[src/rtl/rob_pkg.sv]
// Shared types and default sizes for the reorder buffer: entry layout,
// tag type and the registered retire bundle.
package rob_pkg;

  localparam int ROB_DEPTH = 16;
  localparam int ROB_IDX_W = $clog2(ROB_DEPTH);
  localparam int ROB_XLEN  = 32;

  typedef logic [ROB_IDX_W-1:0] rob_tag_t;

  typedef struct packed {
    logic                busy;
    logic                done;
    logic                has_rd;
    logic [4:0]          rd;
    logic [ROB_XLEN-1:0] value;
    logic [ROB_XLEN-1:0] pc;
  } rob_entry_t;

  typedef struct packed {
    logic [1:0]                valid;
    logic [1:0]                has_rd;
    logic [1:0][4:0]           rd;
    logic [1:0][ROB_XLEN-1:0] value;
    logic [1:0][ROB_XLEN-1:0] pc;
  } commit_t;

endpackage

[src/rtl/reorder_buffer.sv]
// Circular reorder buffer: 2-wide in-order dispatch, out-of-order CDB
// completion, 2-wide in-order retire and a full synchronous flush.
module reorder_buffer
  import rob_pkg::*;
#(
  parameter int DEPTH = ROB_DEPTH,
  parameter int IDX_W = $clog2(DEPTH),
  parameter int XLEN  = ROB_XLEN
) (
  input  logic                  clk,
  input  logic                  reset,
  input  logic [1:0]            disp_valid,
  input  logic [1:0]            disp_has_rd,
  input  logic [1:0][4:0]       disp_rd,
  input  logic [1:0][XLEN-1:0]  disp_pc,
  output logic                  disp_ready,
  output logic [1:0][IDX_W-1:0] disp_tag,
  input  logic [1:0]            cdb_valid,
  input  logic [1:0][IDX_W-1:0] cdb_tag,
  input  logic [1:0][XLEN-1:0]  cdb_value,
  input  logic                  flush,
  output logic [1:0]            commit_valid,
  output logic [1:0]            commit_has_rd,
  output logic [1:0][4:0]       commit_rd,
  output logic [1:0][XLEN-1:0]  commit_value,
  output logic [1:0][XLEN-1:0]  commit_pc,
  output logic [IDX_W:0]        count,
  output logic                  empty,
  output logic                  full
);

  localparam logic [IDX_W:0] READY_MAX = (IDX_W+1)'(DEPTH - 2);
  localparam logic [IDX_W:0] FULL_CNT  = (IDX_W+1)'(DEPTH);
  localparam logic [IDX_W:0] TWO       = (IDX_W+1)'(2);

  rob_entry_t mem_q [DEPTH];
  rob_entry_t mem_d [DEPTH];

  logic [IDX_W-1:0] head_q, head_d, tail_q, tail_d;
  logic [IDX_W-1:0] head_nxt, tail_nxt;
  logic [IDX_W:0]   count_q, count_d;
  commit_t          commit_q, commit_d;

  logic       alloc0, alloc1, ret0, ret1;
  logic [1:0] n_alloc, n_ret;
  logic [1:0] cdb_ok;

  always_comb begin
    head_nxt   = head_q + 1'b1;
    tail_nxt   = tail_q + 1'b1;
    disp_ready = (count_q <= READY_MAX);
    alloc0     = disp_ready & disp_valid[0];
    alloc1     = alloc0 & disp_valid[1];
    ret0       = mem_q[head_q].busy & mem_q[head_q].done;
    ret1       = ret0 & (count_q >= TWO) & mem_q[head_nxt].busy & mem_q[head_nxt].done;
    n_alloc    = {1'b0, alloc0} + {1'b0, alloc1};
    n_ret      = {1'b0, ret0} + {1'b0, ret1};
    // A completion landing on an entry that retires this edge has nothing left to update.
    for (int p = 0; p < 2; p++) begin
      cdb_ok[p] = cdb_valid[p] & mem_q[cdb_tag[p]].busy
                & ~(ret0 & (cdb_tag[p] == head_q))
                & ~(ret1 & (cdb_tag[p] == head_nxt));
    end
  end

  always_comb begin
    mem_d = mem_q;
    if (ret0) begin
      mem_d[head_q].busy = 1'b0;
      mem_d[head_q].done = 1'b0;
    end
    if (ret1) begin
      mem_d[head_nxt].busy = 1'b0;
      mem_d[head_nxt].done = 1'b0;
    end
    // Port 1 is written first so port 0 overrides it on a shared tag.
    if (cdb_ok[1]) begin
      mem_d[cdb_tag[1]].done  = 1'b1;
      mem_d[cdb_tag[1]].value = cdb_value[1];
    end
    if (cdb_ok[0]) begin
      mem_d[cdb_tag[0]].done  = 1'b1;
      mem_d[cdb_tag[0]].value = cdb_value[0];
    end
    if (alloc0) begin
      mem_d[tail_q] = '{busy: 1'b1, done: 1'b0, has_rd: disp_has_rd[0],
                        rd: disp_rd[0], value: '0, pc: disp_pc[0]};
    end
    if (alloc1) begin
      mem_d[tail_nxt] = '{busy: 1'b1, done: 1'b0, has_rd: disp_has_rd[1],
                          rd: disp_rd[1], value: '0, pc: disp_pc[1]};
    end
    if (flush) begin
      for (int i = 0; i < DEPTH; i++) begin
        mem_d[i].busy = 1'b0;
        mem_d[i].done = 1'b0;
      end
    end
  end

  always_comb begin
    head_d          = head_q + IDX_W'(n_ret);
    tail_d          = tail_q + IDX_W'(n_alloc);
    count_d         = count_q + (IDX_W+1)'(n_alloc) - (IDX_W+1)'(n_ret);
    commit_d        = commit_q;
    commit_d.valid  = {ret1, ret0};
    commit_d.has_rd = {mem_q[head_nxt].has_rd, mem_q[head_q].has_rd};
    commit_d.rd     = {mem_q[head_nxt].rd, mem_q[head_q].rd};
    commit_d.value  = {mem_q[head_nxt].value, mem_q[head_q].value};
    commit_d.pc     = {mem_q[head_nxt].pc, mem_q[head_q].pc};
    if (flush) begin
      head_d         = '0;
      tail_d         = '0;
      count_d        = '0;
      commit_d.valid = 2'b00;
    end
  end

  always_ff @(posedge clk or posedge reset) begin
    if (reset) begin
      for (int i = 0; i < DEPTH; i++) begin
        mem_q[i] <= '0;
      end
      head_q   <= '0;
      tail_q   <= '0;
      count_q  <= '0;
      commit_q <= '0;
    end else begin
      mem_q    <= mem_d;
      head_q   <= head_d;
      tail_q   <= tail_d;
      count_q  <= count_d;
      commit_q <= commit_d;
    end
  end

  assign disp_tag[0]   = tail_q;
  assign disp_tag[1]   = tail_nxt;
  assign commit_valid  = commit_q.valid;
  assign commit_has_rd = commit_q.has_rd;
  assign commit_rd     = commit_q.rd;
  assign commit_value  = commit_q.value;
  assign commit_pc     = commit_q.pc;
  assign count         = count_q;
  assign empty         = (count_q == '0);
  assign full          = (count_q == FULL_CNT);

endmodule

[config.mk]
export PLATFORM = asap7
export DESIGN_NAME = reorder_buffer
export DESIGN_NICKNAME = d
export VERILOG_FILES = /design/src/rtl/rob_pkg.sv /design/src/rtl/reorder_buffer.sv
export SDC_FILE = /design/constraint.sdc
export NUM_CORES = 2
export LEC_CHECK = 0
export BUFFER_PORTS_ARGS = -buffer_cell BUFx2_ASAP7_75t_R
export CAP_MARGIN = 15
export CORE_AREA = 1 1 67.5 47.8
export CORNER = TC
export CTS_CLUSTER_DIAMETER = 10
export CTS_CLUSTER_SIZE = 24
export DETAILED_ROUTE_END_ITERATION = 8
export DIE_AREA = 0 0 68.5 48.8
export SYNTH_ARGS = -nofsm -noshare
export SYNTH_HDL_FRONTEND = slang
export SYNTH_SLANG_ARGS = --single-unit
[constraint.sdc]
# times in ps, capacitances in fF
create_clock -name clk -period 6270 [get_ports clk]
set_input_delay 627 -clock clk [delete_from_list [all_inputs] [get_ports clk]]
set_output_delay 627 -clock clk [all_outputs]
set_load 5 [all_outputs]
* Word-level counts from Yosys, hierarchy flattened
Cells that the tools add are included.
Word-level totals: input bits 155, logic and storage cells 235, bits in registers 1307, output and inout port bits 158
Operators by class: $add $sub $neg 8, magnitude comparators 14, equal/unequal tests 5, reduce and logical (&&, ||, !) cells 7, multiplexer cells 68, bitwise logic cells 26
Operators by type and width (count):
- bitwise mux 1152 bit | 10
- 2-to-1 mux 1152 bit | 6
- demux 72 bit (select 4 bit) | 10
- binary-select mux 72 bit (select 4 bit) | 4
- 2-to-1 mux 72 bit | 12
- 2-to-1 mux 71 bit | 4
- 2-to-1 mux 64 bit | 2
- 2-to-1 mux 2 bit | 17
- greater-or-equal comparator 5 bit, second input constant | 6
- < comparator 5 x 1 -> 1 bit, second input constant | 6
- NOT 4 -> 5 bit | 6
- bitwise AND 1 bit | 16
- == test 4 bit | 4
- adder 4 x 1 -> 4 bit, second input constant | 2
- adder 4 x 2 -> 4 bit | 2
- 2-to-1 mux 4 bit | 2
- logical AND 1 bit | 6
- adder 5 x 2 -> 5 bit | 1
- == test 5 bit, second input constant | 1
- greater-or-equal comparator 5 x 2 -> 1 bit, second input constant | 1
- <= comparator 5 x 4 -> 1 bit, second input constant | 1
- logical NOT 5 bit | 1
- 2-to-1 mux 5 bit | 1
- subtractor 5 x 2 -> 5 bit | 1
- 2 further kinds | 6

* Depth between registers and ports, before layout
word-level depth 22, depth in mapped cells 17, depth with buffers taken out 14

* Worst setup path after synthesis
Ideal clock, no wire load.
kind input to register, start point input disp_valid[1], end point register count_q[4] (netlist: count[4]), stages on the path 12, data arrival time 1020.2 ps, setup time 18.7 ps, path buffers 4, setup slack 5231.1 ps, required time 6251.3 ps, path through BUFx2 -> BUFx2 -> BUFx2 -> BUFx2 -> AND2x2 -> FAx1 -> FAx1 -> INVx1 -> OR4x1 -> AND2x2 -> XNOR2x2 -> AND2x2
On the way: longest elaborated chain between the ends 5
Ends and longest elaborated chain:
- start, declared | RTL line reorder_buffer.sv:12 | input logic [1:0] disp_valid,
- bitwise AND 1 bit | RTL line reorder_buffer.sv:53 | alloc1 = alloc0 & disp_valid[1];
- adder 1 x 1 -> 2 bit | RTL line reorder_buffer.sv:56 | n_alloc = {1'b0, alloc0} + {1'b0, alloc1};
- adder 5 x 2 -> 5 bit | RTL line reorder_buffer.sv:104 | count_d = count_q + (IDX_W+1)'(n_alloc) - (IDX_W+1)'(n_ret);
- subtractor 5 x 2 -> 5 bit | RTL line reorder_buffer.sv:104
- 2-to-1 mux 5 bit | RTL line reorder_buffer.sv:111 | if (flush) begin
- net count_d[4] | RTL line reorder_buffer.sv:41 | logic [IDX_W:0] count_q, count_d;
- end signal, assigned | RTL line reorder_buffer.sv:132 | count_q <= count_d;
- end, declared | RTL line reorder_buffer.sv:41
The timed path passes the listed nets, and every way through them passes these cells.

==> impl_metrics.yaml <==
cells_and_area:
  fin_cells: 12300
  antennaDiodeCount: 0
  areaGrowthSynthToFinish_pct: 4.54
  layout-drive-gt1-share: 0.297
  nets: 11900
yosys:
  synthesis.instances: 11100
  postSynth.asyncResetShare: 1.00
  yosysSeqAreaShare: 0.357
  ys_ff_latch: 1307
  synth-xor-area-share: 0.00208
  synth-simple-area-share: 0.175
  ys_warn_count: 1
  synth_comb_area_leader: "compound AO/OA/AOI/OAI gates"
  synth.distinct_cells: 43
  syn_avg_cell_area_um2: 0.125
  synth_fa_ha_area_frac: 0.000441
  synth_top_flop_cell: "DFFASRHQNx1"
  synthesis.area_um2: 1390
  synth-compound-area-share: 0.360
floorplan:
  start_util: 0.447
  core_um2: 3110
  io_pins: 313
  fp-row-count: 173
  die_x_um: 68.5
  dieHeight_um: 48.8
  dieArea_um2: 3340
placement:
  dp_cells: 12100
  port_buffers: 312
  place_congestion: 0.598
  dp_hpwl_um: 29900
power:
  p_sw_mw: 0.350
  p_leak_nw: 1180
  seqPwrFrac: 0.374
  p_comb_frac: 0.390
  pwr-share-clk: 0.237
  netSwitchingFraction: 0.347
  power.internal_mw: 0.659
  powerDensity_nw_per_um2: 696
  vdd_drop_max_mv: 0.320
sta:
  period_share: 0.197
  slew_headroom: -0.167
  rsz0062_at_grt: "no"
  drv_slew: 209
  period_needed_ps: 1236
  whs_ps: 71.5
  fmax_ghz: 0.809
  timing.setup.tns_ps: 0
  finalSetupViolCount: 0
  hold_viol: 0
  worstMarginPinSlew_ps: 374
  fin_skew_ps: 15.1
clocking:
  cts_hold_buf: 0
  clockBufferDepth: 3
  cts_resized: 0
  htreeDepth: 3
  clk_latency_ps: 115
  cts_root_buf: "BUFx16f"
  post-cts-setup-buffers: 0
  tritoncts: "done"
  numCtsBuffers: 77
  path_clk_slew_ps: 18
  clock-sinks: 1307
outcome:
  violations: "slew limit"
  status: "finished with violations"
drt:
  avgViaCountPerCell: 10.2
  routedWlPerCell_um: 4.43
  wl_um: 54300
  ant_nets: 0
  vias: 125000
  drc: 0
  drtIter0Drc: 4705
  drt_pass1_iterations: 6
setup_path:
  required_ps: 6362
  startpoint_type: "input pin"
  cp.arrival_ps: 1328
  path_class: "in2reg"
  cp_max_fo: 107
  critPathCaptureType: "register"
  r2r_slack_ps: 5240
global_routing:
  globalRouteOverflowTotal: 0
  grt_pass1_vias: 100000
  grt_pass1_wl_um: 73000
  grt_max_degree: 208
  gr-usage-all-layers: 0.185
flow_run:
  drv_cap: 0
worst_hold_path:
  hp-class: "reg2reg"
per-layer routing:
layer	wire length, um	vias up	GRT usage
M7	0	-	0
M6	207	4	0.00369
M5	1710	108	0.0336
M4	12200	1246	0.120
M3	23200	15100	0.333
M2	16900	69100	0.428
M1	-	39200	-
cell families after synthesis:
| logic type | Yosys count |
|---|---|
| compound gates | 4688 |
| xor+xnor | 18 |
| fa+ha+maj | 3 |
| buf+inv | 2341 |
| flops | 1307 |
| other cells | 1 |
| simple gates | 2731 |
flip-flops by register name, indices dropped and copies added (netlist names):
| register | count |
|---|---|
| commit_rd | 10 |
| tail_q | 4 |
| count | 5 |
| head_q | 4 |
| commit_has_rd | 2 |
| commit_pc | 64 |
| commit_value | 64 |
| mem_q | 1152 |
| commit_valid | 2 |
cells in the final DEF (no fill, tap or decap), types with 5 or more instances in the layout:
master	count
AND2x2	58
AND3x1	645
AND4x1	20
AND5x1	41
AO211x2	34
AO21x1	1296
AO21x2	7
AO221x1	315
AO32x1	301
AOI211x1	6
AOI21x1	29
BUFx10	15
BUFx2	314
BUFx24	81
BUFx3	157
BUFx6f	46
BUFx8	6
CKINVDCx10	6
CKINVDCx8	6
DFFASRHQNx1	1307
INVx1	1024
INVx3	6
INVx4	5
INVx5	5
INVx8	7
NAND2x1	1039
NAND3x1	8
NOR2x1	486
NOR3x1	8
OA211x2	1064
OA21x2	1615
OAI21x1	11
OR2x2	13
OR3x1	377
OR4x1	17
OR4x2	9
OR5x1	6
TIEHIx1	1307
XNOR2x2	11
XOR2x2	7
power by group through the flow:
| stage | Clock [mW] | Sequential, mW | Combinational [mW] |
|---|---|---|---|
| 2_1_floorplan | 0 | 0.389 | 0.328 |
| 3_3_place_gp | 0 | 0.382 | 0.382 |
| 3_5_place_dp | 0 | 0.382 | 0.384 |
| 4_1_cts | 0.237 | 0.377 | 0.386 |
| 5_1_grt | 0.245 | 0.381 | 0.406 |
| 6_report | 0.239 | 0.377 | 0.393 |
worst paths after layout:
| check | from | to | depth (start not counted) |
|---|---|---|---|
| max in group asynchronous | reset | mem_q[1030]$_DFF_PP0_ | 6 |
| hold / removal | mem_q[452]$_DFF_PP0_ | mem_q[452]$_DFF_PP0_ | 2 |
| setup reg to reg | head_q[2]$_DFF_PP0_ | mem_q[920]$_DFF_PP0_ | 11 |
| min in group asynchronous | reset | mem_q[419]$_DFF_PP0_ | 2 |
| hold reg to reg | mem_q[452]$_DFF_PP0_ | mem_q[452]$_DFF_PP0_ | 2 |
| setup / recovery | cdb_tag[5] | mem_q[920]$_DFF_PP0_ | 11 |
cell usage after synthesis, types with 58 or more instances:
library cell  count  area [um^2]
AO221x1         315         45.9
AO21x1         1303          114
NOR2x1          486         42.5
BUFx2          1189         86.7
AO32x1          301         35.1
OA211x2        1064          124
AND3x1          645         56.4
AND2x2           58         5.07
OA21x2         1615          165
NAND2x1        1039         90.9
INVx1          1028         45.0
OR3x1           377         33.0
BUFx3            59         5.16
DFFASRHQNx1    1307          495
through the flow:
step	util	area [um^2]	setup slack (ps)	total power [mW]
3_3_place_gp	0.452	1400	5002	0.763
3_5_place_dp	0.452	1400	4996	0.766
6_report	0.467	1450	5034	1.01
5_1_grt	0.467	1450	5072	1.03
4_1_cts	0.466	1450	5127	1.00
2_1_floorplan	-	1440	1965	0.717
area by class of cell:
type / count / area, um^2
fill: 15800 / 1650
tap: 521 / 15.2
clock inverter: 40 / 8.56
multi-input combinational: 7440 / 745
clock buffer: 88 / 35.5
timing repair buffer: 532 / 47.7
tie: 1307 / 57.2
sequential: 1307 / 495
inverter: 1029 / 45.2
worst max-delay path, cell delays in order:
cell and delay, ps:
BUFx2 51, XNOR2x2 52, OR3x1 31, AO221x1 37
AO211x2 48, BUFx6f 44, BUFx10 90, BUFx24 65
AND3x1 38, AO21x1 21, OA21x2 25
Note: power is estimated with default switching activity, not from simulation.
